==> src/rtl/cpu_pkg.sv <==
// Shared encodings for the instruction-sequencing controller: states, opcodes,
// register-number and write-back selects, and the legality check.
package cpu_pkg;

    typedef enum logic [2:0] {
        StWait,
        StDecode,
        StWriteImm,
        StGetA,
        StGetB,
        StAlu,
        StWriteReg
    } state_t;

    localparam logic [2:0] OPC_MOV = 3'b110;
    localparam logic [2:0] OPC_ALU = 3'b101;

    localparam logic [1:0] OP_MOV_REG = 2'b00;
    localparam logic [1:0] OP_MOV_IMM = 2'b10;
    localparam logic [1:0] OP_ADD     = 2'b00;
    localparam logic [1:0] OP_CMP     = 2'b01;
    localparam logic [1:0] OP_AND     = 2'b10;
    localparam logic [1:0] OP_MVN     = 2'b11;

    localparam logic [2:0] NSEL_NONE = 3'b000;
    localparam logic [2:0] NSEL_RN   = 3'b001;
    localparam logic [2:0] NSEL_RD   = 3'b010;
    localparam logic [2:0] NSEL_RM   = 3'b100;

    localparam logic [3:0] VSEL_NONE  = 4'b0000;
    localparam logic [3:0] VSEL_C     = 4'b0001;
    localparam logic [3:0] VSEL_PC    = 4'b0010;
    localparam logic [3:0] VSEL_IMM   = 4'b0100;
    localparam logic [3:0] VSEL_MDATA = 4'b1000;

    function automatic logic is_legal(input logic [2:0] opcode, input logic [1:0] op);
        return (opcode == OPC_ALU) ||
               ((opcode == OPC_MOV) && ((op == OP_MOV_REG) || (op == OP_MOV_IMM)));
    endfunction

endpackage

==> src/rtl/cpu_fsm.sv <==
// Moore controller stepping the register-file/ALU datapath through one instruction;
// {opcode,op} is captured when leaving WAIT and drives all later routing.
module cpu_fsm
    import cpu_pkg::*;
(
    input  logic       clk,
    input  logic       rst_n,
    input  logic       s,
    input  logic [2:0] opcode,
    input  logic [1:0] op,
    output logic       w,
    output logic [2:0] nsel,
    output logic [3:0] vsel,
    output logic       loada,
    output logic       loadb,
    output logic       loadc,
    output logic       loads,
    output logic       asel,
    output logic       bsel,
    output logic       write,
    output logic       illegal
);

    state_t     state_q, state_d;
    logic [2:0] opc_q, opc_d;
    logic [1:0] op_q, op_d;

    always_ff @(posedge clk) begin
        if (!rst_n) begin
            state_q <= StWait;
            opc_q   <= 3'b000;
            op_q    <= 2'b00;
        end else begin
            state_q <= state_d;
            opc_q   <= opc_d;
            op_q    <= op_d;
        end
    end

    // Instruction fields are only captured on the WAIT->DECODE edge.
    always_comb begin
        opc_d = opc_q;
        op_d  = op_q;
        if ((state_q == StWait) && s) begin
            opc_d = opcode;
            op_d  = op;
        end
    end

    always_comb begin
        state_d = state_q;
        unique case (state_q)
            StWait: begin
                if (s) state_d = StDecode;
            end
            StDecode: begin
                if (!is_legal(opc_q, op_q)) begin
                    state_d = StWait;
                end else if (opc_q == OPC_MOV) begin
                    state_d = (op_q == OP_MOV_IMM) ? StWriteImm : StGetB;
                end else begin
                    state_d = (op_q == OP_MVN) ? StGetB : StGetA;
                end
            end
            StWriteImm: state_d = StWait;
            StGetA:     state_d = StGetB;
            StGetB:     state_d = StAlu;
            StAlu: begin
                if ((opc_q == OPC_ALU) && (op_q == OP_CMP)) state_d = StWait;
                else                                       state_d = StWriteReg;
            end
            StWriteReg: state_d = StWait;
            default:    state_d = StWait;
        endcase
    end

    always_comb begin
        w       = 1'b0;
        nsel    = NSEL_NONE;
        vsel    = VSEL_NONE;
        loada   = 1'b0;
        loadb   = 1'b0;
        loadc   = 1'b0;
        loads   = 1'b0;
        asel    = 1'b0;
        bsel    = 1'b0;
        write   = 1'b0;
        illegal = 1'b0;
        unique case (state_q)
            StWait: w = 1'b1;
            StDecode: illegal = !is_legal(opc_q, op_q);
            StWriteImm: begin
                nsel  = NSEL_RN;
                vsel  = VSEL_IMM;
                write = 1'b1;
            end
            StGetA: begin
                nsel  = NSEL_RN;
                loada = 1'b1;
            end
            StGetB: begin
                nsel  = NSEL_RM;
                loadb = 1'b1;
            end
            StAlu: begin
                // MOV reg reuses the ADD path with A forced to zero.
                asel = ((opc_q == OPC_MOV) && (op_q == OP_MOV_REG)) ||
                       ((opc_q == OPC_ALU) && (op_q == OP_MVN));
                if ((opc_q == OPC_ALU) && (op_q == OP_CMP)) loads = 1'b1;
                else                                       loadc = 1'b1;
            end
            StWriteReg: begin
                nsel  = NSEL_RD;
                vsel  = VSEL_C;
                write = 1'b1;
            end
            default: w = 1'b0;
        endcase
    end

endmodule

==> config.mk <==
export PLATFORM = asap7
export DESIGN_NAME = cpu_fsm
export DESIGN_NICKNAME = d
export VERILOG_FILES = /design/src/rtl/cpu_pkg.sv /design/src/rtl/cpu_fsm.sv
export SDC_FILE = /design/constraint.sdc
export NUM_CORES = 1
export LEC_CHECK = 0
export BUFFER_PORTS_ARGS = -buffer_cell BUFx2_ASAP7_75t_R
export CAP_MARGIN = 10
export CORE_AREA = 1 1 5.2 5.4
export CORNER = TC
export DETAILED_ROUTE_END_ITERATION = 7
export DIE_AREA = 0 0 6.2 6.4
export GPL_TIMING_DRIVEN = 0
export PLACE_DENSITY_LB_ADDON = 0.1
export SLEW_MARGIN = 10
export SYNTH_ARGS = -nofsm -noshare
export SYNTH_HDL_FRONTEND = slang
export SYNTH_SLANG_ARGS = --single-unit
==> constraint.sdc <==
# times in ps, capacitances in fF
create_clock -name clk -period 260 [get_ports clk]
set_input_delay 52 -clock clk [delete_from_list [all_inputs] [get_ports clk]]
set_output_delay 52 -clock clk [all_outputs]
set_load 5 [all_outputs]
==> results of run 1 <==
worst max-delay path: stages (launching register included):
cell and delay, ps:
DFFHQNx1 58, INVx2 13, OR4x1 38, AND2x2 24
OR3x1 30, INVx1 9, BUFx3 23
layer usage:
| metal | vias up | GRT usage | wire length (µm) |
|---|---|---|---|
| M1 | 315 | - | - |
| M2 | 358 | 0.09138 | 58 |
| M3 | 45 | 0.09631 | 78 |
| M4 | 11 | 0.03405 | 21 |
| M5 | 0 | 0.02376 | 7 |
| M6 | 0 | 0 | 0 |
| M7 | - | 0 | 0 |
layout by cell type (no fill, tap or decap), drive strengths merged, types with 2 or more instances in the layout:
master	instances
AND3	6
OR3	4
BUF	49
OA211	5
TIELO	3
OA21	2
NAND2	5
AO32	2
AO21	4
AND2	8
NOR2	2
DFFHQN	8
INV	9
OR4	2
state kept, by name, indices dropped and copies added (netlist names):
signal,cells
state_q,3
op_q,2
opc_q,3
layout make-up:
| type | instances | area share |
|---|---|---|
| inverter | 9 | 0.03613 |
| timing repair buffer | 38 | 0.2634 |
| buffer | 8 | 0.06410 |
| tie | 3 | 0.01049 |
| tap | 32 | 0.07459 |
| multi-input combinational | 44 | 0.3462 |
| clock buffer | 3 | 0.01748 |
| sequential | 8 | 0.1876 |
power breakdown:
part / switching [W] / internal (W)
registers: 0.00000176 / 0.0000398
clock network: 0.0000119 / 0.0000118
logic: 0.0000155 / 0.0000185
total: 0.0000291 / 0.0000700
Yosys cell counts (all sizes together), types with 2 or more instances:
| cell type | n | share of area |
|---|---|---|
| BUF | 8 | 0.094 |
| INV | 9 | 0.055 |
| DFFHQN | 8 | 0.30 |
| OR3 | 4 | 0.044 |
| OA21 | 2 | 0.026 |
| OA211 | 5 | 0.074 |
| AO32 | 2 | 0.030 |
| AND3 | 6 | 0.068 |
| OR4 | 2 | 0.026 |
| NOR2 | 2 | 0.022 |
| AND2 | 8 | 0.089 |
| AO21 | 4 | 0.044 |
| NAND2 | 5 | 0.070 |
stage by stage:
| stage | total power (W) | instance area, µm² | util | TNS, ps |
|---|---|---|---|---|
| 2_1_floorplan | 0.00006353 | 7.975 | - | 0 |
| 3_3_place_gp | 0.00006817 | 10.37 | 0.5771 | 0 |
| 3_5_place_dp | 0.00006828 | 10.37 | 0.5771 | 0 |
| 4_1_cts | 0.00009618 | 11.68 | 0.6502 | -69.70 |
| 5_1_grt | 0.0001022 | 12.51 | 0.6964 | -97.48 |
| 6_report | 0.00009919 | 12.51 | 0.6964 | -68.58 |
worst paths after layout:
| check | start | to | slack, ps | cells past startpoint |
|---|---|---|---|---|
| setup reg to reg | opc_q[1]$_SDFFE_PN0P_ | state_q[1]$_SDFFE_PN0P_ | 19 | 7 |
| hold reg to reg | state_q[0]$_SDFFE_PN0P_ | state_q[0]$_SDFFE_PN0P_ | 98 | 3 |
| setup / recovery | op_q[1]$_SDFFE_PN0P_ | asel | -25 | 6 |
| hold / removal | opcode[2] | opc_q[2]$_SDFFE_PN0P_ | 45 | 2 |
repair_timing:
| item | in CTS | in global routing |
|---|---|---|
| setup endpoints to repair | 6 | 6 |
| gates resized for setup | 10 | 3 |
| pin swaps | 5 | 6 |
| setup buffers | 9 | 9 |
| gates cloned | 0 | 0 |
logic make-up after synthesis:
| group | synth area share |
|---|---|
| buffers and inverters | 0.1497 |
| DFF | 0.2957 |
| other | 0.005545 |
| and+or+nand+nor | 0.3457 |
| AOI/OAI and AO/OA | 0.2033 |
==> reports/metrics.cfg, run 1 <==
[clocking]
cts-root-buf=BUFx2
clock_sinks=8
ctsLongestPathBuffers=2
htree_num_levels=1
cts_buffers=3
path_clk_slew_ps=15
hold_buffers=0
cts_tree=done
clock_latency_ps=37

[synthesis]
yosysWarnings=1
ys.flop_type=DFFHQNx1
synthCells=70
netlist_area_um2=7.888
syn_area_per_cell_um2=0.1127
synth_cell_types=24
synthArstFlopShare=0
synth-seq-cells=8
seq_area_frac_synth=0.2957

[cells_and_area]
seq_area_um2=2.347
stdcell_count=145
multi_input_area_um2=4.330
nets=123
antenna_cells=0
area_growth_pct=58.59
n_fill_cell=111
drive_above_1_share=0.6460

[global_routing]
grt_max_degree=11
grt_pass1_wl_um=250
grt_pass1_vias=658
grt.total_usage=0.04970
grt-ovfl-total=0

[worst_hold_path]
hold_class=primary input to flip-flop

[die]
dieWidth_um=6.200
ios=24
start_util=0.4391
die_area_um2=39.68
num_rows=16
die_h_um=6.400
core_um2=17.96

[timing]
fin_crit_sh=1.096
hold_viol_final=0
rsz0062_at_grt=yes
slew_violations=0
holdWs_ps=45.22
fmax_ghz=3.509
worst_pin_slew_ps=38.19
slew_headroom=0.8807
min_period_ps=285.0
setup_violations=4
clock-skew-final_ps=1.804
setup_ws_ps=-24.96

[power]
power_density_nw_per_um2=7929
ir_worst_vdd_mv=3.021
p_leak_nw=14.42

[place]
gp_congestion=0.4679
dp.cells=124
dp_hpwl_um=114.4
preCtsSetupSlack_ps=4.237
io_buffers=20

[drt]
drc_errors=0
drt_first_pass_iters=2
drt_iter0_drc=23
routedWlPerCell_um=1.138
avgViaCountPerCell=5.028
drtAntennaViolNets=0
vias=729
routed_wl_um=165

[status]
violations=negative setup slack
status=complete, but fails checks

[setup_path]
cp_max_fo=3
cp-end-kind=output pin
worst-endpoint-required_ps=208
path_class=flip-flop to output pin
worst_ep_arrival_time_ps=233
start_kind=flip-flop

[run]
max_cap_viol_count=0

(Power assumes the default switching activity.)
==> run 2, diff against run 1 <==
- CORE_AREA: 1 1 5.2 5.4 -> 1 1 5.3 5.5
- DIE_AREA: 0 0 6.2 6.4 -> 0 0 6.3 6.5
==> run 2 against run 1 <==
Against the previous run:
- the flow still finishes with violations (negative setup slack)
- non-clock buffer count is 5 lower
- utilization shrank 4.1 points
- wire length shrank 7.9%
- sequential power barely moved
- global-route usage fell by 0.29 points
- clock power barely moved
- register-to-register slack gained 11 ps
- first-iteration DRC count fell by 87%
- power down 3.3%
- sequential share of layout area up 0.68 points
- critical path type unchanged
- die area increased by 3.2%
==> reports/metrics.cfg, run 2 (synthesized netlist as in run 1, its figures left out) <==
[timing]
setup_ws_ps=-25.39
min_period_ps=285.4
worst_pin_slew_ps=49.88
setup_violations=4
tns_ps=-48.89
slew_violations=0
holdWs_ps=46.56
slew_headroom=0.8441
hold_viol_final=0
fmax_ghz=3.504
fin_crit_sh=1.098
clock-skew-final_ps=1.696
rsz0062_at_grt=yes

[drt]
routedWlPerCell_um=1.086
drt_iter0_drc=3
routed_wl_um=152
drc_errors=0
avgViaCountPerCell=5.043
vias=706
drtAntennaViolNets=0
drt_first_pass_iters=2

[run]
max_cap_viol_count=0

[cells_and_area]
reg_top3=opc_q (3), state_q (3), op_q (2)
antenna_cells=0
final_util=0.6551
n_fill_cell=129
area_growth_pct=53.05
layout_commonest_cell=BUFx2
drive_above_1_share=0.6204
final_cell_area_um2=12.07
nets=118
mostFrequentLayoutCells=BUFx2, BUFx3, AND2x2, INVx1, DFFHQNx1

[clocking]
clock_sinks=8
cts_buffers=3
path_clk_slew_ps=15
cts-root-buf=BUFx2
htree_num_levels=1
hold_buffers=0
cts_tree=done
clock_latency_ps=37
ctsLongestPathBuffers=2

[status]
status=complete, but fails checks
violations=negative setup slack

[place]
dp_hpwl_um=118.6
io_buffers=20
placed_area_um2=10.37
gp_congestion=0.4640

[die]
num_rows=16
ios=24
dieWidth_um=6.300
die_area_um2=40.95
die_h_um=6.500
core_um2=18.43
start_util=0.4280

[worst_hold_path]
min_path_cells=2
hold_class=primary input to flip-flop
hold_start=opcode[2]
worstHoldEndpoint=opc_q[2]$_SDFFE_PN0P_

[global_routing]
grt_pass1_wl_um=250
grt.total_usage=0.04683
grt-ovfl-total=0
grt_max_degree=11
grt_pass1_vias=630

[power]
power_density_nw_per_um2=7945
p_leak_nw=13.72
ir_worst_vdd_mv=3.509

[setup_path]
path_class=flip-flop to output pin
worst-endpoint-required_ps=208
cp_max_fo=4
r2r_start=opc_q[1]$_SDFFE_PN0P_
r2r_end=state_q[2]$_SDFFE_PN0P_
worst_ep_arrival_time_ps=233
cp-end-kind=output pin
ff2ff_setup_slack_ps=30
start_kind=flip-flop
worstRegToRegCells=6

[run 2: metal layers]
layer	GRT usage	wire [µm]	up-vias
M7	0	0	-
M6	0	0	0
M5	0.02854	11	0
M4	0.02300	11	18
M3	0.08386	69	34
M2	0.09614	60	349
M1	-	-	305
[run 2: per-stage QoR]
step                      total power, W  setup slack [ps]  cells
after floorplan               0.00006353             20.81     72
after global placement        0.00006812             3.585    124
after detailed placement      0.00006825             1.869    124
after CTS                     0.00009537            -26.75    135
after global routing          0.00009934            -34.13    140
final                         0.00009592            -25.39    140
[run 2: final cells by class]
class | count | area [µm²] | share of cell area
Sequential cell | 8 | 2.347 | 0.1944
Buffer | 8 | 0.8019 | 0.06643
Timing Repair Buffer | 33 | 2.872 | 0.2379
Clock buffer | 3 | 0.2187 | 0.01812
Inverter | 9 | 0.4374 | 0.03623
Multi-Input combinational cell | 44 | 4.330 | 0.3587
Tap cell | 32 | 0.9331 | 0.07729
Tie cell | 3 | 0.1312 | 0.01087
[run 2: power breakdown]
| group | internal [W] | total [W] | switching (W) |
|---|---|---|---|
| Sequential | 0.0000398 | 0.0000417 | 0.00000194 |
| Clock | 0.0000118 | 0.0000234 | 0.0000116 |
| Combinational | 0.0000165 | 0.0000308 | 0.0000143 |
[run 2: repair_timing]
action | in CTS | in global routing
gates resized for setup | 10 | 3
pin swaps | 5 | 2
setup buffers | 8 | 5
setup endpoints to repair | 6 | 6
[run 2: worst max path at each step]
| stage | slack [ps] | end | startpoint |
|---|---|---|---|
| 2_1_floorplan | 21 | asel | opc_q[1]$_SDFFE_PN0P_ |
| 3_3_place_gp | 4 | asel | state_q[1]$_SDFFE_PN0P_ |
| 3_5_place_dp | 2 | asel | state_q[1]$_SDFFE_PN0P_ |
| 4_1_cts | -27 | asel | opc_q[1]$_SDFFE_PN0P_ |
| 5_1_grt | -34 | asel | opc_q[1]$_SDFFE_PN0P_ |
| 6_report | -25 | asel | opc_q[1]$_SDFFE_PN0P_ |
[run 2: critical path, stage by stage (launching register included)]
cell      delay [ps]
DFFHQNx1          67
OR3x1             40
AO21x1            27
OR3x1             30
INVx1              9
BUFx3             22
==> run 3, diff against run 2 <==
- ABC_AREA: unset -> 1
- BUFFER_PORTS_ARGS: -buffer_cell BUFx2_ASAP7_75t_R -> unset
- CORE_AREA: 1 1 5.3 5.5 -> 1 1 5.6 5.8
- DIE_AREA: 0 0 6.3 6.5 -> 0 0 6.6 6.8
- DONT_BUFFER_PORTS: unset -> 1
==> run 3 against run 2 <==
Against the previous run:
- the run now ends clean
- critical path type unchanged
- count of clock-buffer cells in the layout stayed put
- non-clock buffer count is 13 lower
- largest cell class unchanged
- via count is 5.2% lower
- largest power group unchanged
==> reports/metrics.cfg, run 3 <==
[status]
status=completed

[synthesis]
syn_area_per_cell_um2=0.1168
netlist_area_um2=8.763
seq_area_frac_synth=0.2662
yosysMostFrequentCell=INVx1
synth-seq-cells=8
synth_common_cells=INVx1, AOI21x1, NOR2x1
synth_top_area_share=0.2662
synthCells=75
ys.flop_type=DFFHQNx1
yosysWarnings=1
synthArstFlopShare=0
synth_area_leader_cell=DFFHQNx1
synthTopCellsByArea=DFFHQNx1, AOI21x1, NAND3x1, NOR2x1, OAI21x1
synth_cell_types=19

[setup_path]
start_kind=flip-flop
cp_max_fo=4
worst_ep_arrival_time_ps=204
r2r_start=state_q[0]$_SDFFE_PN0P_
ff2ff_setup_slack_ps=26
r2r_end=op_q[0]$_SDFFE_PN0P_
path_class=flip-flop to output pin
worstRegToRegCells=7
worst-endpoint-required_ps=208
cp-end-kind=output pin

[die]
core_um2=20.82
start_util=0.4209
die_area_um2=44.88
ios=24
die_h_um=6.800
dieWidth_um=6.600
num_rows=17

[global_routing]
grt-ovfl-total=0
grt_max_degree=11
grt_use_m2=0.08191
grt_use_m3=0.09663
top_usage_layer=M3
grt_pass1_vias=682
grt_pass1_wl_um=268
grt.total_usage=0.04879
m4_usage=0.03051

[clocking]
cts-root-buf=BUFx2
htree_num_levels=1
cts_tree=done
clock_latency_ps=38
ctsLongestPathBuffers=2
hold_buffers=0
cts_buffers=3
clock_sinks=8
path_clk_slew_ps=16

[worst_hold_path]
min_path_cells=2
hold_class=primary input to flip-flop
worstHoldEndpoint=op_q[1]$_SDFFE_PN0P_
hold_start=op[1]

[drt]
wl_m2_um=45
avgViaCountPerCell=4.956
wl_m4_um=17
drt_first_pass_iters=2
drc_errors=0
routed_wl_um=156
vias=669
drtAntennaViolNets=0
routedWlPerCell_um=1.156
drt_iter0_drc=14
route.m3.wl_um=80

[timing]
slew_violations=0
setup_ws_ps=4.444
setup_violations=0
hold_viol_final=0
clock-skew-final_ps=1.997
fmax_ghz=3.913
slew_headroom=0.8280
holdWs_ps=17.16
fin_crit_sh=0.9829
rsz0062_at_grt=yes
min_period_ps=255.6
worst_pin_slew_ps=55.03

[cells_and_area]
antenna_cells=0
layout_commonest_cell=BUFx3
final_util=0.6141
reg_top3=opc_q (3), state_q (3), op_q (2)
stdcell_count=135
nets=111
multi_input_area_um2=5.978
mostFrequentLayoutCells=BUFx3, AOI21x1, BUFx2, NOR2x1, DFFHQNx1
seq_area_um2=2.347
n_fill_cell=138
area_growth_pct=45.92
drive_above_1_share=0.5149

[power]
p_comb_frac=0.359
power_density_nw_per_um2=8209
ir_worst_vdd_mv=1.985
p_sw_frac=0.3590
clkPwrFrac=0.230
pwr-share-seq=0.412
p_leak_nw=12.57
intPower_w=0.00006727
netSwitchingPower_w=0.00003768

[place]
gp_congestion=0.4700
dp_hpwl_um=119.3
io_buffers=0
preCtsSetupSlack_ps=1.347
dp.cells=111

[run]
max_cap_viol_count=0

-- run 3: cell count changes in the layout (fill, tap and decap cells not counted), sizes merged, moves of 4 or more --
cell,change
NOR2,+8
AND2,-8
AOI21,+10
OAI21,+4
OR3,-4
INV,+4
BUF,-13
OA211,-4
NAND3,+5
-- run 3: power by group through the flow --
stage	clock network, W	registers [W]	logic [W]
floorplan	0	0.0000455	0.0000226
global placement	0	0.0000459	0.0000237
detailed placement	0	0.0000459	0.0000240
CTS	0.0000243	0.0000432	0.0000346
global route	0.0000257	0.0000435	0.0000393
finish	0.0000241	0.0000432	0.0000376
-- run 3: final cells by class --
class,instances,share of cell area
multi-input cells,46,0.4675
plain buffers,7,0.04675
inverters,13,0.05359
tie cells,3,0.01026
repair buffers,21,0.1437
flip-flops and latches,8,0.1836
clock buffers,3,0.01710
well taps,34,0.07754
-- run 3: worst max-delay path: stages, from the launching register on --
cell,delay (ps)
DFFHQNx2,74
NAND2x2,25
NOR2x2,17
OA211x2,49
-- run 3: cells by family (layout without fill, tap and decap cells) --
kind of cell / Yosys count / in the layout / synth area share
compound gates: 20 / 20 / 0.2646
buf+inv: 20 / 44 / 0.1348
flops: 8 / 8 / 0.2662
other cells: 1 / 3 / 0.004992
simple gates: 26 / 26 / 0.3295
-- run 3: metrics by stage --
| stage | instance area [µm²] | power (W) | setup TNS (ps) |
|---|---|---|---|
| 4_1_cts | 12.15 | 0.0001021 | -5.235 |
| 5_1_grt | 12.79 | 0.0001085 | -5.438 |
| 2_1_floorplan | 8.850 | 0.00006810 | 0 |
| 3_3_place_gp | 9.842 | 0.00006957 | 0 |
| 3_5_place_dp | 9.842 | 0.00006984 | 0 |
| 6_report | 12.79 | 0.0001050 | 0 |
-- run 3: repair_timing --
item	4_1_cts	5_1_grt
gates resized for setup	18	2
pin swaps	6	8
setup buffers	15	6
setup endpoints to repair	6	5
-- run 3: worst max path at each step --
stage / start / to / slack, ps
final: state_q[2]$_SDFFE_PN0P_ / illegal / 4
after detailed placement: state_q[0]$_SDFFE_PN0P_ / illegal / 1
after floorplan: state_q[0]$_SDFFE_PN0P_ / illegal / 12
after global routing: opc_q[1]$_SDFFE_PN0P_ / asel / -4
after global placement: state_q[0]$_SDFFE_PN0P_ / illegal / 2
after CTS: state_q[2]$_SDFFE_PN0P_ / illegal / -5
-- run 3: routing by layer --
layer | vias to the layer above | share of wire
M1 | 285 | -
M2 | 335 | 0.29
M3 | 33 | 0.51
M4 | 16 | 0.11
M5 | 0 | 0.077
M6 | 0 | 0
M7 | - | 0
